**src/rtl/warmboot_pkg.sv**
```systemverilog
// Shared types and constants for the warm-boot reset sequencer / image selector.
package warmboot_pkg;

    typedef enum logic [2:0] {
        LOCK_WAIT = 3'd0,
        RST_HOLD  = 3'd1,
        RUN       = 3'd2,
        COUNTDOWN = 3'd3,
        BOOT      = 3'd4
    } wb_state_e;

    localparam logic [1:0] SLOT_SPRINGBOARD = 2'd0;
    localparam logic [1:0] SLOT_DFU         = 2'd1;
    localparam logic [1:0] SLOT_USER        = 2'd2;

    // Bits needed to hold 0..max_val; a zero-valued parameter still gets one bit.
    function automatic int cnt_width(input int max_val);
        return (max_val < 1) ? 1 : $clog2(max_val + 1);
    endfunction

endpackage

```
**src/rtl/warmboot_ctrl_sync_2ff.sv**
```systemverilog
// Two-flop synchroniser that brings the asynchronous PLL lock into the clk domain.
module sync_2ff (
    input  logic clk_i,
    input  logic rst_n_i,
    input  logic d_i,
    output logic q_o
);

    logic meta_q;
    logic sync_q;

    always_ff @(posedge clk_i or negedge rst_n_i) begin
        if (!rst_n_i) begin
            meta_q <= 1'b0;
            sync_q <= 1'b0;
        end else begin
            meta_q <= d_i;
            sync_q <= meta_q;
        end
    end

    assign q_o = sync_q;

endmodule

```
**src/rtl/warmboot_ctrl.sv**
```systemverilog
// Reset sequencer and SB_WARMBOOT image selector; the optional watchdog trigger
// is compiled in only when WARMBOOT_WDT_EN is defined.
//
// state     | meaning
// LOCK_WAIT | waiting for synchronised PLL lock, sys_rst held
// RST_HOLD  | lock seen, counting RST_DELAY before releasing sys_rst
// RUN       | system running, watching for boot triggers
// COUNTDOWN | slot latched on wb_s, counting BOOT_DELAY
// BOOT      | wb_boot asserted, terminal until rst_n
module warmboot_ctrl
    import warmboot_pkg::*;
#(
    parameter int         RST_DELAY      = 255,
    parameter int         USB_RST_CYCLES = 16,
    parameter int         BOOT_DELAY     = 64,
    parameter logic [1:0] USB_SLOT       = SLOT_USER,
    parameter int         WDT_CYCLES     = 1 << 20,
    parameter logic [1:0] WDT_SLOT       = SLOT_DFU
) (
    input  logic       clk_i,
    input  logic       rst_n_i,
    input  logic       pll_locked_i,
    input  logic       usb_reset_i,
    input  logic       dfu_armed_i,
    input  logic       boot_req_i,
    input  logic [1:0] boot_slot_i,
    input  logic       wdt_kick_i,
    output logic       sys_rst_o,
    output logic [1:0] wb_s_o,
    output logic       wb_boot_o,
    output logic       boot_pending_o
);

    localparam int CNT_MAX = (RST_DELAY > BOOT_DELAY) ? RST_DELAY : BOOT_DELAY;
    localparam int CW      = cnt_width(CNT_MAX);
    localparam int UW      = cnt_width(USB_RST_CYCLES);

    localparam logic [CW-1:0] RST_LOAD  = CW'(RST_DELAY);
    localparam logic [CW-1:0] BOOT_LOAD = CW'(BOOT_DELAY);
    localparam logic [UW-1:0] USB_LAST  = UW'(USB_RST_CYCLES - 1);

    wb_state_e     state_q, state_d;
    logic [CW-1:0] cnt_q, cnt_d;
    logic [UW-1:0] ucnt_q, ucnt_d;
    logic [1:0]    slot_q, slot_d;
    logic          sys_rst_q, sys_rst_d;
    logic          wb_boot_q, wb_boot_d;
    logic          pend_q, pend_d;
    logic          lock_s;
    logic          usb_qual;
    logic          usb_fire;
    logic          wdt_fire;

    sync_2ff u_lock_sync (
        .clk_i   (clk_i),
        .rst_n_i (rst_n_i),
        .d_i     (pll_locked_i),
        .q_o     (lock_s)
    );

    assign usb_qual = usb_reset_i & dfu_armed_i;
    assign usb_fire = usb_qual && (ucnt_q == USB_LAST);

    // Run length only matters in RUN; firing leaves RUN, so ucnt never exceeds USB_LAST.
    always_comb begin
        ucnt_d = '0;
        if (state_q == RUN && usb_qual && !usb_fire) begin
            ucnt_d = ucnt_q + 1'b1;
        end
    end

`ifdef WARMBOOT_WDT_EN
    localparam int            WW       = cnt_width(WDT_CYCLES);
    localparam logic [WW-1:0] WDT_LOAD = WW'(WDT_CYCLES);

    logic [WW-1:0] wdt_q, wdt_d;

    // Held at the reload value outside RUN, which doubles as the reload on RUN entry.
    always_comb begin
        wdt_d    = WDT_LOAD;
        wdt_fire = 1'b0;
        if (state_q == RUN && !wdt_kick_i) begin
            wdt_d    = (wdt_q != '0) ? wdt_q - 1'b1 : '0;
            wdt_fire = (wdt_q <= WW'(1));
        end
    end

    always_ff @(posedge clk_i or negedge rst_n_i) begin
        if (!rst_n_i) begin
            wdt_q <= WDT_LOAD;
        end else begin
            wdt_q <= wdt_d;
        end
    end
`else
    localparam int unused_wdt_cfg = WDT_CYCLES + int'(WDT_SLOT);
    logic unused_wdt_kick;

    assign unused_wdt_kick = wdt_kick_i;
    assign wdt_fire        = 1'b0;
`endif

    always_comb begin
        state_d   = state_q;
        cnt_d     = cnt_q;
        slot_d    = slot_q;
        sys_rst_d = sys_rst_q;
        wb_boot_d = wb_boot_q;
        pend_d    = pend_q;
        case (state_q)
            LOCK_WAIT: begin
                sys_rst_d = 1'b1;
                if (lock_s) begin
                    state_d = RST_HOLD;
                    cnt_d   = RST_LOAD;
                end
            end
            RST_HOLD: begin
                if (!lock_s) begin
                    state_d = LOCK_WAIT;
                end else if (cnt_q == '0) begin
                    state_d   = RUN;
                    sys_rst_d = 1'b0;
                end else begin
                    cnt_d = cnt_q - 1'b1;
                end
            end
            RUN: begin
                if (!lock_s) begin
                    state_d   = LOCK_WAIT;
                    sys_rst_d = 1'b1;
                end else if (boot_req_i || usb_fire || wdt_fire) begin
                    state_d = COUNTDOWN;
                    cnt_d   = BOOT_LOAD;
                    pend_d  = 1'b1;
                    if (boot_req_i) begin
                        slot_d = boot_slot_i;
                    end else if (usb_fire) begin
                        slot_d = USB_SLOT;
                    end else begin
                        slot_d = WDT_SLOT;
                    end
                end
            end
            COUNTDOWN: begin
                if (!lock_s) begin
                    state_d   = LOCK_WAIT;
                    sys_rst_d = 1'b1;
                    pend_d    = 1'b0;
                    slot_d    = USB_SLOT;
                end else if (cnt_q == '0) begin
                    state_d   = BOOT;
                    wb_boot_d = 1'b1;
                    sys_rst_d = 1'b1;
                end else begin
                    cnt_d = cnt_q - 1'b1;
                end
            end
            BOOT: begin
                state_d = BOOT;
            end
            default: begin
                state_d = LOCK_WAIT;
            end
        endcase
    end

    always_ff @(posedge clk_i or negedge rst_n_i) begin
        if (!rst_n_i) begin
            state_q   <= LOCK_WAIT;
            cnt_q     <= '0;
            ucnt_q    <= '0;
            slot_q    <= USB_SLOT;
            sys_rst_q <= 1'b1;
            wb_boot_q <= 1'b0;
            pend_q    <= 1'b0;
        end else begin
            state_q   <= state_d;
            cnt_q     <= cnt_d;
            ucnt_q    <= ucnt_d;
            slot_q    <= slot_d;
            sys_rst_q <= sys_rst_d;
            wb_boot_q <= wb_boot_d;
            pend_q    <= pend_d;
        end
    end

    assign sys_rst_o      = sys_rst_q;
    assign wb_s_o         = slot_q;
    assign wb_boot_o      = wb_boot_q;
    assign boot_pending_o = pend_q;

endmodule

```
**config.mk**
```make
export PLATFORM = asap7
export DESIGN_NAME = warmboot_ctrl
export DESIGN_NICKNAME = d
export VERILOG_FILES = /design/src/rtl/warmboot_pkg.sv /design/src/rtl/warmboot_ctrl_sync_2ff.sv /design/src/rtl/warmboot_ctrl.sv
export SDC_FILE = /design/constraint.sdc
export NUM_CORES = 1
export LEC_CHECK = 0
export BUFFER_PORTS_ARGS = -buffer_cell BUFx2_ASAP7_75t_R
export CORE_MARGIN = 1
export CORE_UTILIZATION = 50
export CORNER = BC
export CTS_BUF_LIST = BUFx16f_ASAP7_75t_R
export CTS_CLUSTER_SIZE = 16
export DETAILED_ROUTE_END_ITERATION = 8
export PLACE_DENSITY = 0.8
export RECOVER_POWER = 100
export SLEW_MARGIN = 0
export SYNTH_ARGS = -nofsm -noshare
export SYNTH_HDL_FRONTEND = slang
export SYNTH_HIERARCHICAL = 1
export SYNTH_MINIMUM_KEEP_SIZE = 0
export SYNTH_SLANG_ARGS = --single-unit
```
**constraint.sdc**
```tcl
# times in ps, capacitances in fF
create_clock -name clk_i -period 230 [get_ports clk_i]
set_input_delay 34.5 -clock clk_i [delete_from_list [all_inputs] [get_ports clk_i]]
set_output_delay 34.5 -clock clk_i [all_outputs]
set_load 0.5 [all_outputs]
```
* After elaboration in Yosys (flattened, before gate mapping)
Cells that the tools add are included.
Widths: inputs -> output; s select.
** Cells by class
- Muxes and demuxes :: 31
- Equality and inequality tests :: 17
- Bitwise gates (word level) :: 1
- Add/subtract/negate cells :: 2
- Reductions and logical operators :: 16
** Operators by type and width (number)
- $mux 8 :: 5
- $pmux 8 s3 :: 1
- $mux 3 :: 7
- $pmux 3 s5 :: 1
- $mux 2 :: 5
- $ne 2x1->1 const B :: 5
- $ne 3x3->1 const B :: 3
- $logic_not 8->1 :: 1
- $mux 1 :: 8
- $ne 2x2->1 const B :: 4
- $reduce_and 4->1 :: 2
- $sub 8x1->8 const B :: 1
- $eq 3x2->1 const B :: 2
- $reduce_and 6->1 :: 1
- $add 5x1->5 const B :: 1
- $eq 5x4->1 const B :: 1
- $mux 5 :: 1
- $reduce_and 5->1 :: 1
- $pmux 1 s4 :: 1
- $pmux 2 s2 :: 1
- $reduce_bool 4->1 :: 1
- $eq 3x1->1 const B :: 1
- $eq 3x3->1 const B :: 1
- $logic_and 1x1->1 :: 3
- other kinds (9) :: 9
** Storage, ports and cells
- Bits of input ports :: 9
- Word-level logic and storage cells :: 76
- Output and inout bits :: 5
- Bits in registers :: 23

* Longest topological paths before layout
Gate-level depths: netlist of run 1.
- Depth after elaboration :: 7
- Mapped depth :: 7
- Mapped depth without buffers :: 6

* Hierarchy
The synthesis of run 1 kept the hierarchy.
** Modules (own cells, without submodules)
- warmboot_ctrl :: times used 1, sequential area each 7.961 um^2, area an instance 18.181 um^2, cells each 129
- sync_2ff :: times used 1, sequential area each 0.758 um^2, area an instance 0.948 um^2, cells each 5

* Least setup slack after synthesis of run 1
OpenSTA, ideal clock, no wires.
- Kind :: register -> register
- Start point :: reg ucnt_q[0]
- End point :: reg cnt_q[1]
- Setup time :: 14.7 ps
- Data arrival time :: 187.2 ps
- Period minus slack after synthesis :: 201.9 ps
- Path slack :: 28.1 ps
- Required time :: 215.3 ps
- Path buffers :: 0
- Stages on the path, launching flop included :: 7
- Cell sequence :: DFFASRHQNx1 > OR3x2 > NOR2x2 > AOI221x1 > OR3x2 > INVx5 > AO22x2
** Between the ends
- Word-level cells in the longest chain between the ends :: 5
** RTL lines
- start, declared :: line warmboot_ctrl.sv:44 : logic [UW-1:0] ucnt_q, ucnt_d;
- start signal, assigned :: line warmboot_ctrl.sv:180 : ucnt_q <= ucnt_d;
- $eq 5x4->1 :: line warmboot_ctrl.sv:62 : assign usb_fire = usb_qual && (ucnt_q == USB_LAST);
- $logic_and 1x1->1 :: line warmboot_ctrl.sv:62
- $logic_or 1x1->1 :: line warmboot_ctrl.sv:132 : end else if (boot_req_i || usb_fire || wdt_fire) begin
- $ne 2x1->1 (no line)
- $reduce_and 6->1 (no line)
- end signal, assigned :: line warmboot_ctrl.sv:179 : cnt_q <= cnt_d;
- end, declared :: line warmboot_ctrl.sv:43 : logic [CW-1:0] cnt_q, cnt_d;
No other way between the ends.
A chain may end at the register's enable or synchronous reset.

* Final worst setup path of run 1
- Start point :: reg state_q[2]
- End point :: reg cnt_q[2]
** Between the ends
- Word-level cells in the longest chain between the ends :: 4
- Elaborated cells between the ends (all ways) :: 13
- Classes of those cells :: 8 x eq/ne; 1 x mux; 4 x reduce/logical
** RTL lines
- start, declared :: line warmboot_ctrl.sv:42 : wb_state_e state_q, state_d;
- start signal, assigned :: line warmboot_ctrl.sv:178 : state_q <= state_d;
- $eq 3x2->1 or $eq 3x1->1 (tied branches) :: line warmboot_ctrl.sv:110 : case (state_q)
- $reduce_or 2->1 (no line)
- $ne 2x1->1 (no line) (tied with other cells)
- $reduce_and 6->1 (no line)
Several ways; a longest one is shown, not always the timed one.

==> results.txt, run 1 <==
- Die Height: a little over 8 um
- Classification of the worst-slack hold path: in -> reg
- Async set or reset register ratio after synthesis: 100%
* TritonCTS clock tree: built
- Across the run, the number of max-cap violations was 0.
- Of the synthesized area, sequential elements account for 45.6%.
- The clock drives 23 sinks.
* Final WL: 322 um
* Routed via count: 1395
* Post-route insts no fill: 214
- Worst-path clk slew: 9 ps
- The netlist uses 32 different library cells.
- The number of hold buffers added after CTS was 0.
- Setup Fix Bufs, Post-CTS: 0
- The worst register-to-register path ends at cnt_q[2].
- The critical path ends at cnt_q[2].
* I/O pin count: 14
- The critical path is of the reg -> reg type.
- CP peak stage delay: 51 ps
* Total stage count of the critical path: 7
- Pwr/cell area: ~16000 mW/mm^2
- Critical Path Start Type: flip-flop
- Arrival time of data at the critical path endpoint: 220 ps
- The die covers between 60 and 70 um^2.
* Instance count after placement with tap cells included: 210
* Static Leakage: 11.4 nW
* Start of the worst register-to-register path: state_q[2]
- Setup repair after global routing left no endpoint under its margin.
- The critical path goes through BUFx2 -> NAND2x1 -> OA21x2 -> AOI21x1 -> OR3x1 -> INVx5 -> AO22x1.
- Combined buffer and inverter count along the critical path: 2
- Synthesis-stage register bit count: 23
- CTS Root Cell: BUFx16f_ASAP7_75t_R
- Sort of element at the end of the critical path: flip-flop
- Deepest level of the CTS H-tree: 1
* Count of nets after finishing: 180
- Initial detailed-routing violation count: 37
- Final weighted congestion in routability-driven placement: 0.510
- Share of the cycle needed by the critical path after routing: 89.4%
- Fraction of final layout cells with drive strength greater than 1: 21.8%
* DRT Pass-1 Iters: 2
- Via count of the first global-routing pass: 1256
- Path depth of the worst reg2reg path: 7
* Post-placement setup slack: 31.1 ps
* Run status: finished, final reports clean
- Hold is met by 4.88 ps.
- Timing would allow up to 4860 MHz.
* Total standard cell area after synthesis: between 15 and 20 um^2
* Number of antenna cells inserted: 0
- The count of nets left with antenna violations once routing finished came out at 0.
* Crit path max-delay family: compound AO/OA/AOI/OAI gates
* Total of buffers placed on input and output ports: 12
* Final-report max-slew violation count: 0
* Time the final worst path needs with I/O delays and setup: 206 ps
- The die is about 8.2 um wide.
- Each instance of the synthesized netlist takes up on average 0.143 um^2.
- Setup violations remaining at the end of the flow were counted as 0.
* Fill cell count: between 150 and 200
- During synthesis, Yosys emitted a total of 33 warnings.
* Worst-Skew Late Latency: 29 ps
* Area growth syn-to-layout: 20.0%
- Maximum clock skew at final layout: 1.67 ps
* Overall track demand over capacity in global routing: between 6 and 7%
- Flip-flop cell with the highest count after synthesis: DFFASRHQNx1_ASAP7_75t_R
* Pin count of the biggest net entering global routing: 24
- VDD sags by at most 5.36 mV.
- Cells after synthesis: roughly 130
- Placement row count: 22
* Max stage delay cell, worst path: DFFASRHQNx1_ASAP7_75t_R
* Slew at the pin with the worst max-slew slack: 77.0 ps
* Final Hold Vio Count: 0
- The worst pin sits at a relative slew slack of 75.9%.
- Top fanout value on the critical path: 8
- For this configuration, the core starts out at a cell density of a little over half.
- In the final timing run, aggregate negative setup slack is 0 ps.
- The core region is ~37 um^2.
- CTS Buf Count: 3
* Number of buffers between clock root and the deepest sink: 2
* DRC violation count after routing: 0
- Reg-to-reg slack, setup: 24 ps
- The number of gates resized after CTS was 0.
- Sum of net half-perimeters after detailed placement: 237 um
* Wire length of the first global-routing pass: 536 um
* Worst path required time: around 240 ps
- Per-cell via count in the routed design: 6.52
* Worst-case setup margin in the final layout: 24.4 ps
* Startpoint of the worst setup timing path: state_q[2]
* Gr ovfl total: 0
- Dividing the detail-routed wire length by the instance count gives 1.50 um.
==> flip-flops by register name, indices dropped and copies added (netlist names) <==
| register | cells |
|---|---|
| boot_pending_o | 1 |
| cnt_q | 8 |
| state_q | 3 |
| sys_rst_o | 1 |
| u_lock_sync/meta_q | 1 |
| u_lock_sync/q_o | 1 |
| ucnt_q | 5 |
| wb_boot_o | 1 |
| wb_s_o | 2 |
==> how the worst min path moves through the flow <==
stage / start / endpoint / slack, ps / cells after the start
finish: pll_locked_i / u_lock_sync/meta_q / 5 / 1
global route: pll_locked_i / u_lock_sync/meta_q / 4 / 1
CTS: pll_locked_i / u_lock_sync/meta_q / 5 / 1
detailed placement: u_lock_sync/meta_q / u_lock_sync/q_o / 35 / 1
global placement: u_lock_sync/meta_q / u_lock_sync/q_o / 34 / 1
floorplan: rst_n_i / sys_rst_o / 9 / 0
==> cell families after synthesis <==
family	after synthesis	share of synthesized area, %
DFF	23	45.6
and+or+nand+nor	47	23.4
other	2	0.457
xor gates and xnor gates	3	2.52
AOI/OAI and AO/OA	32	19.7
buffers and inverters	27	8.31
==> area by class of cell <==
class | count | area [um^2] | area share [%]
inverters | 21 | 1.04 | 4.51
flip-flops and latches | 23 | 8.72 | 38.0
repair buffers | 17 | 1.28 | 5.59
multi-input cells | 82 | 8.63 | 37.6
tie cells | 23 | 1.01 | 4.38
well taps | 44 | 1.28 | 5.59
clock inverters | 1 | 0.0437 | 0.190
clock buffers | 3 | 0.962 | 4.19
==> layout by cell type (no fill, tap or decap) <==
master / instances
AND2x2_ASAP7_75t_R: 5
AND3x1_ASAP7_75t_R: 7
AND4x1_ASAP7_75t_R: 7
AO21x1_ASAP7_75t_R: 10
AO221x1_ASAP7_75t_R: 1
AO22x1_ASAP7_75t_R: 6
AO32x1_ASAP7_75t_R: 3
AOI21x1_ASAP7_75t_R: 2
AOI221x1_ASAP7_75t_R: 1
AOI22x1_ASAP7_75t_R: 3
BUFx16f_ASAP7_75t_R: 3
BUFx2_ASAP7_75t_R: 14
BUFx3_ASAP7_75t_R: 3
DFFASRHQNx1_ASAP7_75t_R: 23
INVx1_ASAP7_75t_R: 19
INVx3_ASAP7_75t_R: 2
INVx5_ASAP7_75t_R: 1
NAND2x1_ASAP7_75t_R: 6
NAND2x2_ASAP7_75t_R: 1
NOR2x1_ASAP7_75t_R: 5
NOR2x2_ASAP7_75t_R: 1
OA21x2_ASAP7_75t_R: 2
OAI21x1_ASAP7_75t_R: 4
OR2x2_ASAP7_75t_R: 2
OR3x1_ASAP7_75t_R: 6
OR4x1_ASAP7_75t_R: 6
OR5x1_ASAP7_75t_R: 1
TIEHIx1_ASAP7_75t_R: 23
XNOR2x2_ASAP7_75t_R: 2
XOR2x2_ASAP7_75t_R: 1
==> synth_stat cells (2+ instances only) <==
library cell	number	area share (%)
NAND2x1_ASAP7_75t_R	6	2.7
INVx1_ASAP7_75t_R	18	4.1
OR3x2_ASAP7_75t_R	2	1.1
DFFASRHQNx1_ASAP7_75t_R	23	46
INVx3_ASAP7_75t_R	2	0.76
XNOR2x2_ASAP7_75t_R	2	1.7
AO32x1_ASAP7_75t_R	3	1.8
AND3x1_ASAP7_75t_R	7	3.2
NOR2x1_ASAP7_75t_R	5	2.3
AO21x1_ASAP7_75t_R	10	4.6
TIEHIx1_ASAP7_75t_R	2	0.46
OR2x2_ASAP7_75t_R	2	0.91
AOI21x1_ASAP7_75t_R	2	1.2
AO22x2_ASAP7_75t_R	5	3.8
BUFx2_ASAP7_75t_R	4	1.5
OR3x1_ASAP7_75t_R	4	1.8
OAI21x1_ASAP7_75t_R	4	2.4
OR4x1_ASAP7_75t_R	6	3.2
AOI22x1_ASAP7_75t_R	3	2.3
AND2x2_ASAP7_75t_R	5	2.3
OA21x2_ASAP7_75t_R	2	1.1
AND4x1_ASAP7_75t_R	7	3.7
==> metal layers <==
layer	share of wire, %	vias up	wire length [um]	GRT usage (%)
M1	-	514	-	-
M2	36	782	117	13.0
M3	50	93	161	13.1
M4	11	6	37	2.64
M5	1.9	0	6	2.06
M6	0	0	0	0
M7	0	-	0	0
==> report_power, final <==
group	total, W	switching, W	internal [W]
logic	0.0000526	0.0000293	0.0000234
clock network	0.000175	0.0000550	0.000120
registers	0.000133	0.0000107	0.000122
total	0.000360	0.0000950	0.000265
==> worst register-to-register path, delay by kind of cell (launching register included) <==
family	cells	stage delay, ps
AO/OA/AOI/OAI	3	56
flip-flops	1	51
AND/OR/NAND/NOR	2	45
buffers and inverters	2	39
==> through the flow <==
step	area, um^2	utilization (%)	power, W
after global routing	23.0	62.8	0.000368
after detailed placement	22.1	60.4	0.000190
after floorplan	20.0	-	0.000181
after CTS	23.1	63.2	0.000365
after global placement	22.1	60.4	0.000189
final	23.0	62.8	0.000360
Note: power is estimated with default switching activity, not from simulation.
==> run 2, diff against run 1 <==
MAX_ROUTING_LAYER = M5   (was default)
SYNTH_HIERARCHICAL = default   (was 1)
SYNTH_MINIMUM_KEEP_SIZE = default   (was 0)
==> run 2 against run 1 <==
Compared with the run above:
- clock power barely moved
- cell count decreased by 0.93%
- first-iteration DRC count is 14% lower
- critical path depth down 2
- critical path type unchanged
- critical endpoint unchanged
- largest cell class unchanged
==> results.txt, run 2 <==
* WL per Instance: 1.46 um
* Fraction of final layout cells with drive strength greater than 1: 28.6%
- Walking the worst path, the cells encountered are AND5x1 -> AND4x1 -> NOR3x1 -> OA21x2 -> AO221x2.
- The final-report max-slew violation count was 0.
* Max stage delay cell, worst path: DFFASRHQNx1_ASAP7_75t_R
- Once the floorplan was initialized, standard cells occupied 51.7% of the core.
- The number of global-route vias before repair was 1206.
- Classification of the worst-slack hold path: in -> reg
- The largest registers in the layout are cnt_q (8), ucnt_q (5), state_q (3).
* Initial detailed-routing violation count: 32
* Core area: 35.6 um^2
- Along the worst path, the maximum fanout reaches 12.
- Setup total negative slack: 0 ps
- In the synthesized netlist the async set-or-reset flop fraction comes to 100%.
* Final antenna-violating net count: 0
* Count of nets after finishing: 178
* Number of buffers between clock root and the deepest sink: 2
- Overall track demand over capacity in global routing: 8.19%
- The worst setup path is launched from a flip-flop.
- Average instance area after synthesis: 0.140 um^2
- The floorplan has 22 rows.
* Maximum clock skew at final layout: 1.70 ps
- Setup repair after global routing left no endpoint under its margin.
- For this run the aggregate overflow at the end of global routing stands at 0.
- The startpoint identified for the worst hold timing path is pll_locked_i.
* Routed via count: 1280
- Total of warnings raised by yosys: 1
- Number of setup violations in the final report: 0
* I/O pin count: 14
- Combined buffer and inverter count along the critical path: 0
- Pwr/cell area: 15400 mW/mm^2
- CTS built an H-tree with a depth of 1.
* Max-Cap Viols: 0
- Worst-path clk slew: 8 ps
- The worst pin sits at a relative slew slack of 76.4%.
- The run finished with clean final reports.
- After layout, the minimum clock period comes to 214 ps.
* Area growth syn-to-layout: 21.0%
- Arrival time of data at the critical path endpoint: 238 ps
- Of all cell types, the one taking the most synthesized area is DFFASRHQNx1_ASAP7_75t_R.
- Crit path max-delay family: simple AND/OR/NAND/NOR gates
* TritonCTS clock tree: built
- Based on the critical path, the design can be clocked at up to 4670 MHz.
* Total power consumption of the routed design: 0.000344 W
- Setup Fix Bufs, Post-CTS: 0
- Using the TritonRoute via totals, the vias-per-cell ratio works out to 6.04.
* Most common cell after layout, fill and taps aside: INVx1_ASAP7_75t_R
- The share of synthesized area in the top cell type comes to 47.3%.
- Start of the worst register-to-register path: cnt_q[0]
- Post-CTS resize count: 0
- The wire-length estimate of the detail-placed layout is 234 um.
- Startpoint of the worst setup timing path: cnt_q[0]
- Sequential elements use a little under half of the synthesized area.
- The number of antenna diodes in the final layout is 0.
* Wire length of the first global-routing pass: 524 um
- Highest-count cells in the layout ignoring fill and taps: INVx1_ASAP7_75t_R (24), DFFASRHQNx1_ASAP7_75t_R (23), TIEHIx1_ASAP7_75t_R (23), AO21x1_ASAP7_75t_R (14)
- Die W: slightly above 8 um
- Die Height: 8.07 um
- Share of the cycle needed by the critical path after routing: 93.0%
- Critical path type: reg -> reg
* CTS Root Cell: BUFx16f_ASAP7_75t_R
- Commonest cells in the netlist: INVx1_ASAP7_75t_R (24), DFFASRHQNx1_ASAP7_75t_R (23), AO21x1_ASAP7_75t_R (14)
- During placement, the flow inserted port buffers numbering 12.
* Slew at the pin with the worst max-slew slack: around 76 ps
* Pin count of the biggest net entering global routing: 24
- Number of distinct library cells after synthesis: 31
- DRC violation count after routing: 0
- The worst-case IR drop observed on VDD is 6.01 mV.
- The mapped netlist covers 18.4 um^2.
- Worst-Skew Late Latency: 29 ps
- Flip-flop count of the largest register after layout: 8
- Worst path required time: ~250 ps
* Clock sink count: 23
- The largest single stage delay on the critical path is 51 ps.
- Final weighted congestion in routability-driven placement: 0.511
- In this run, CTS created clock tree buffers numbering 3.
- Number of buffers inserted for hold repair after clock tree synthesis: 0
- Sorting the synthesized cells by area gives the leading types as DFFASRHQNx1_ASAP7_75t_R (47%), AO21x1_ASAP7_75t_R (6.7%), AND2x2_ASAP7_75t_R (5.7%), INVx1_ASAP7_75t_R (5.7%), AND3x1_ASAP7_75t_R (4.3%).
- Flip-flop cell with the highest count after synthesis: DFFASRHQNx1_ASAP7_75t_R
* Final Hold Vio Count: 0
* DRT Pass-1 Iters: 2
* Synthesis-stage register bit count: 23
* Area enclosed by the die boundary: 65.1 um^2
- Cells after synthesis: 132
- STA classifies the critical path endpoint as a flip-flop.
- After detailed routing, the total wire length is 309 um.
- Register with the most flip-flops: cnt_q
- Static Leakage: 11.3 nW
- Most common cell in the netlist: INVx1_ASAP7_75t_R
run 2: cell type report:
type / count / area [um^2]
clock buffer: 3 / 0.962
clock inverter: 1 / 0.0583
fill: 188 / 13.3
inverter: 24 / 1.05
multi-input combinational: 79 / 8.06
sequential: 23 / 8.72
tap: 44 / 1.28
tie: 23 / 1.01
timing repair buffer: 15 / 1.14
run 2: layer usage:
layer	up-vias	track usage, %	wire [um]
M7	-	-	0
M6	0	-	0
M5	0	2.31	9
M4	12	1.95	23
M3	62	14.5	172
M2	714	11.5	104
M1	492	-	-
run 2: through the flow:
stage | setup WS [ps] | area, um^2 | hold WS (ps) | util (%) | std cells
final | 16.1 | 22.3 | 5.14 | 62.6 | 212
after global placement | 24.4 | 21.3 | 31.2 | 59.7 | 208
after floorplan | 38.0 | 19.4 | 8.71 | - | 154
after detailed placement | 21.5 | 21.3 | 31.7 | 59.7 | 208
after CTS | 19.1 | 22.3 | 4.61 | 62.6 | 212
after global routing | 10.3 | 22.3 | 4.68 | 62.6 | 212
run 2: cells by family after synthesis:
group	share of synthesized area, %
AO/OA/AOI/OAI	19.4
XOR/XNOR	1.74
buffers and inverters	8.55
flip-flops	47.3
other	0.238
AND/OR/NAND/NOR	22.7
run 2: worst paths after layout:
| kind | depth (start not counted) | endpoint | slack [ps] |
|---|---|---|---|
| max in group asynchronous | 1 | wb_s_o[1] | 180 |
| worst min-delay path | 1 | u_lock_sync.meta_q | 5 |
| worst max register to register | 5 | cnt_q[2] | 16 |
| min in group asynchronous | 1 | state_q[1] | 16 |
| worst min register to register | 1 | u_lock_sync.q_o | 32 |
| worst max-delay path | 5 | cnt_q[2] | 16 |
run 2: where the power goes:
| part | switching, W | internal [W] |
|---|---|---|
| logic | 0.0000229 | 0.0000179 |
| clock network | 0.0000570 | 0.000121 |
| registers | 0.00000686 | 0.000119 |
==> run 3, diff against run 2 <==
PLACE_DENSITY = 0.77   (was 0.8)
==> run 3 against run 2 <==
Compared with the run above:
- flip-flop and latch count stayed put
- routed wire length decreased by 4.5%
- cell area hardly changed
- power decreased by 0.25%
- maximum frequency is 0.27% higher
- critical path type unchanged
- core utilization hardly changed
- via count down 1.6%
- clock power hardly changed
- cell count stayed put
- non-clock buffer count unchanged
- largest cell class unchanged
- global-route usage down 0.34 points
- clock-buffer cell count unchanged
==> results.txt, run 3 (synthesis gave the netlist of run 2 again) <==
* Share of the cycle needed by the critical path after routing: 92.8%
- The HPWL after detailed placement is 217 um.
- For the final database, setup skew stands at 2.01 ps.
* Startpoint of the worst setup timing path: cnt_q[0]
- CTS Root Cell: BUFx16f_ASAP7_75t_R
- Worst-case setup margin in the final layout: roughly 17 ps
- The setup path with the least slack is of type reg -> reg.
- TritonCTS clock tree: built
- After detailed routing, the number of remaining DRC violations is 0.
* I/O pin count: 14
- In this run the number of H-tree levels came out at 1.
- Path depth of the worst reg2reg path: 5
- Routed via count: 1259
- Number of buffers inserted for hold repair after clock tree synthesis: 0
- From synthesis to final layout, the design area changed by 20.9%.
- Start of the worst register-to-register path: cnt_q[0]
- Critical Path, Cell by Cell: AND5x1 -> AND3x1 -> AO221x1 -> AO21x1 -> AO32x1
- In this run the cell area measured after placement is roughly 21 um^2.
- For this design, the slowest cell found on the critical path is DFFASRHQNx1_ASAP7_75t_R.
- Count of nets after finishing: 178
* Total stage count of the critical path: 5
* Arrival time of data at the critical path endpoint: 228 ps
* Per-cell via count in the routed design: 5.94
- Based on the critical path, the design can be clocked at up to 4690 MHz.
- In this run the vertical extent of the chip is 8.07 um.
* Start point of the worst hold path: pll_locked_i
- Run status: finished, final reports clean
- The total overflow left after global routing is 0.
- Fraction of final layout cells with drive strength greater than 1: 28.6%
* Area enclosed by the die boundary: 65.1 um^2
- Cells on Worst Hold Path: 1
- Placement row count: 22
- IR drop worst, VDD: 5.20 mV
- Worst path required time: 244 ps
- Detail Route M3 WL: 157 um
- The routed design uses approximately 13 um of M4 wire.
- Final-report max-slew violation count: 0
- Combined buffer and inverter count along the critical path: 0
- In this run the tightest slew margin relative to its limit is about three quarters.
- Critical Path Start Type: flip-flop
* CTS Buf Count: 3
- For this design the ratio of total power to cell area is 15400 mW/mm^2.
- The largest single stage delay on the critical path is between 50 and 60 ps.
* Most common cell after layout, fill and taps aside: INVx1_ASAP7_75t_R
- The number of global-route vias before repair is 1186.
- Setup repair after global routing left no endpoint under its margin.
* Highest-count cells in the layout ignoring fill and taps: INVx1_ASAP7_75t_R (24), DFFASRHQNx1_ASAP7_75t_R (23), TIEHIx1_ASAP7_75t_R (23), AO21x1_ASAP7_75t_R (14), BUFx2_ASAP7_75t_R (13)
* Fin Hold WS: 5.01 ps
* Slew at the pin with the worst max-slew slack: 77.0 ps
- For this block, the initial DRC count from the detailed router was 18.
- Once the clock tree was built, the resizer swapped 0 gates to a different size.
- Wire length of the first global-routing pass: between 500 and 600 um
* Worst-path clk slew: 9 ps
- Sort of element at the end of the critical path: flip-flop
- Register with the most flip-flops: cnt_q
- Number of buffers between clock root and the deepest sink: 2
- In this run the tool buffered the top-level ports with 12 buffer cells.
* Time the final worst path needs with I/O delays and setup: 213 ps
- Setup violations remaining at the end of the flow were counted as 0.
- Final weighted congestion in routability-driven placement: 0.495
- The repair_antennas step left the layout with diodes totalling 0.
- Pin count of the biggest net entering global routing: 24
- The final-report hold violation count is 0.
- The path class of the tightest hold or removal check is in -> reg.
- For this design the static power due to leakage is about 11 nW.
- Flip-flop count of the largest register after layout: 8
- The largest registers in the layout are cnt_q (8), ucnt_q (5), state_q (3).
* Final antenna-violating net count: 0
- The finished cells cover 22.3 um^2.
* Setup Fix Bufs, Post-CTS: 0
- The initial utilization of the core area, before any placement, comes to 51.7%.
* WL per Instance: 1.39 um
- Final WL: a little under 300 um
- Core area: 35.6 um^2
- Timing analysis after detailed placement gives a worst setup slack of ~20 ps.
- Setup total negative slack: 0 ps
- Global routing used roughly 7.9% of the available tracks across all layers.
- From left edge to right edge, the die measures 8.07 um.
- On the critical path the largest part of the delay comes from compound AO/OA/AOI/OAI gates.
* DRT Pass-1 Iters: 2
- Across the run, the number of max-cap violations was 0.
* Top fanout value on the critical path: 9
- The clock drives 23 sinks.
* Worst-Skew Late Latency: 29 ps
- After detailed routing, the wire length on M2 is about 120 um.
run 3: cell types whose count changed in the layout (fill, tap and decap cells not counted):
cell	change
BUFx3_ASAP7_75t_R	-1
BUFx2_ASAP7_75t_R	+1
run 3: where the power goes:
part	internal [W]	total (W)	switching (W)
Clock	0.000121	0.000177	0.0000568
Combinational	0.0000177	0.0000401	0.0000223
Sequential	0.000119	0.000126	0.00000694
run 3: through the flow:
| step | std cells | utilization [%] | power (W) |
|---|---|---|---|
| 4_1_cts | 212 | 62.6 | 0.000344 |
| 2_1_floorplan | 154 | - | 0.000160 |
| 5_1_grt | 212 | 62.5 | 0.000352 |
| 3_5_place_dp | 208 | 59.7 | 0.000167 |
| 6_report | 212 | 62.5 | 0.000343 |
| 3_3_place_gp | 208 | 59.7 | 0.000167 |
run 3: worst reg2reg max path, stage by stage (launching register included):
cell	delay, ps
DFFASRHQNx1_ASAP7_75t_R	51
AND5x1_ASAP7_75t_R	40
AND3x1_ASAP7_75t_R	30
AO221x1_ASAP7_75t_R	42
AO21x1_ASAP7_75t_R	18
AO32x1_ASAP7_75t_R	18
run 3: layout make-up:
| type | instances | area (um^2) |
|---|---|---|
| clock buffers | 3 | 0.962 |
| well taps | 44 | 1.28 |
| tie cells | 23 | 1.01 |
| multi-input cells | 79 | 8.06 |
| flip-flops and latches | 23 | 8.72 |
| inverters | 24 | 1.05 |
| clock inverters | 1 | 0.0583 |
| fillers | 181 | 13.3 |
| repair buffers | 15 | 1.12 |
run 3: worst paths after layout:
path | endpoint | slack [ps]
setup / recovery | cnt_q[7] | 17
hold / removal | u_lock_sync.meta_q | 5
setup reg to reg | cnt_q[7] | 17
hold reg to reg | u_lock_sync.q_o | 32
max in group asynchronous | wb_s_o[1] | 179
min in group asynchronous | state_q[1] | 16
run 3: per-layer routing:
layer / vias to the layer above / share of wire (%) / global-route usage [%]
M5: 0 / 2.7 / 2.58
M1: 492 / - / -
M6: 0 / 0 / -
M2: 706 / 39 / 12.6
M4: 13 / 4.4 / 1.51
M7: - / 0 / -
M3: 48 / 53 / 12.6
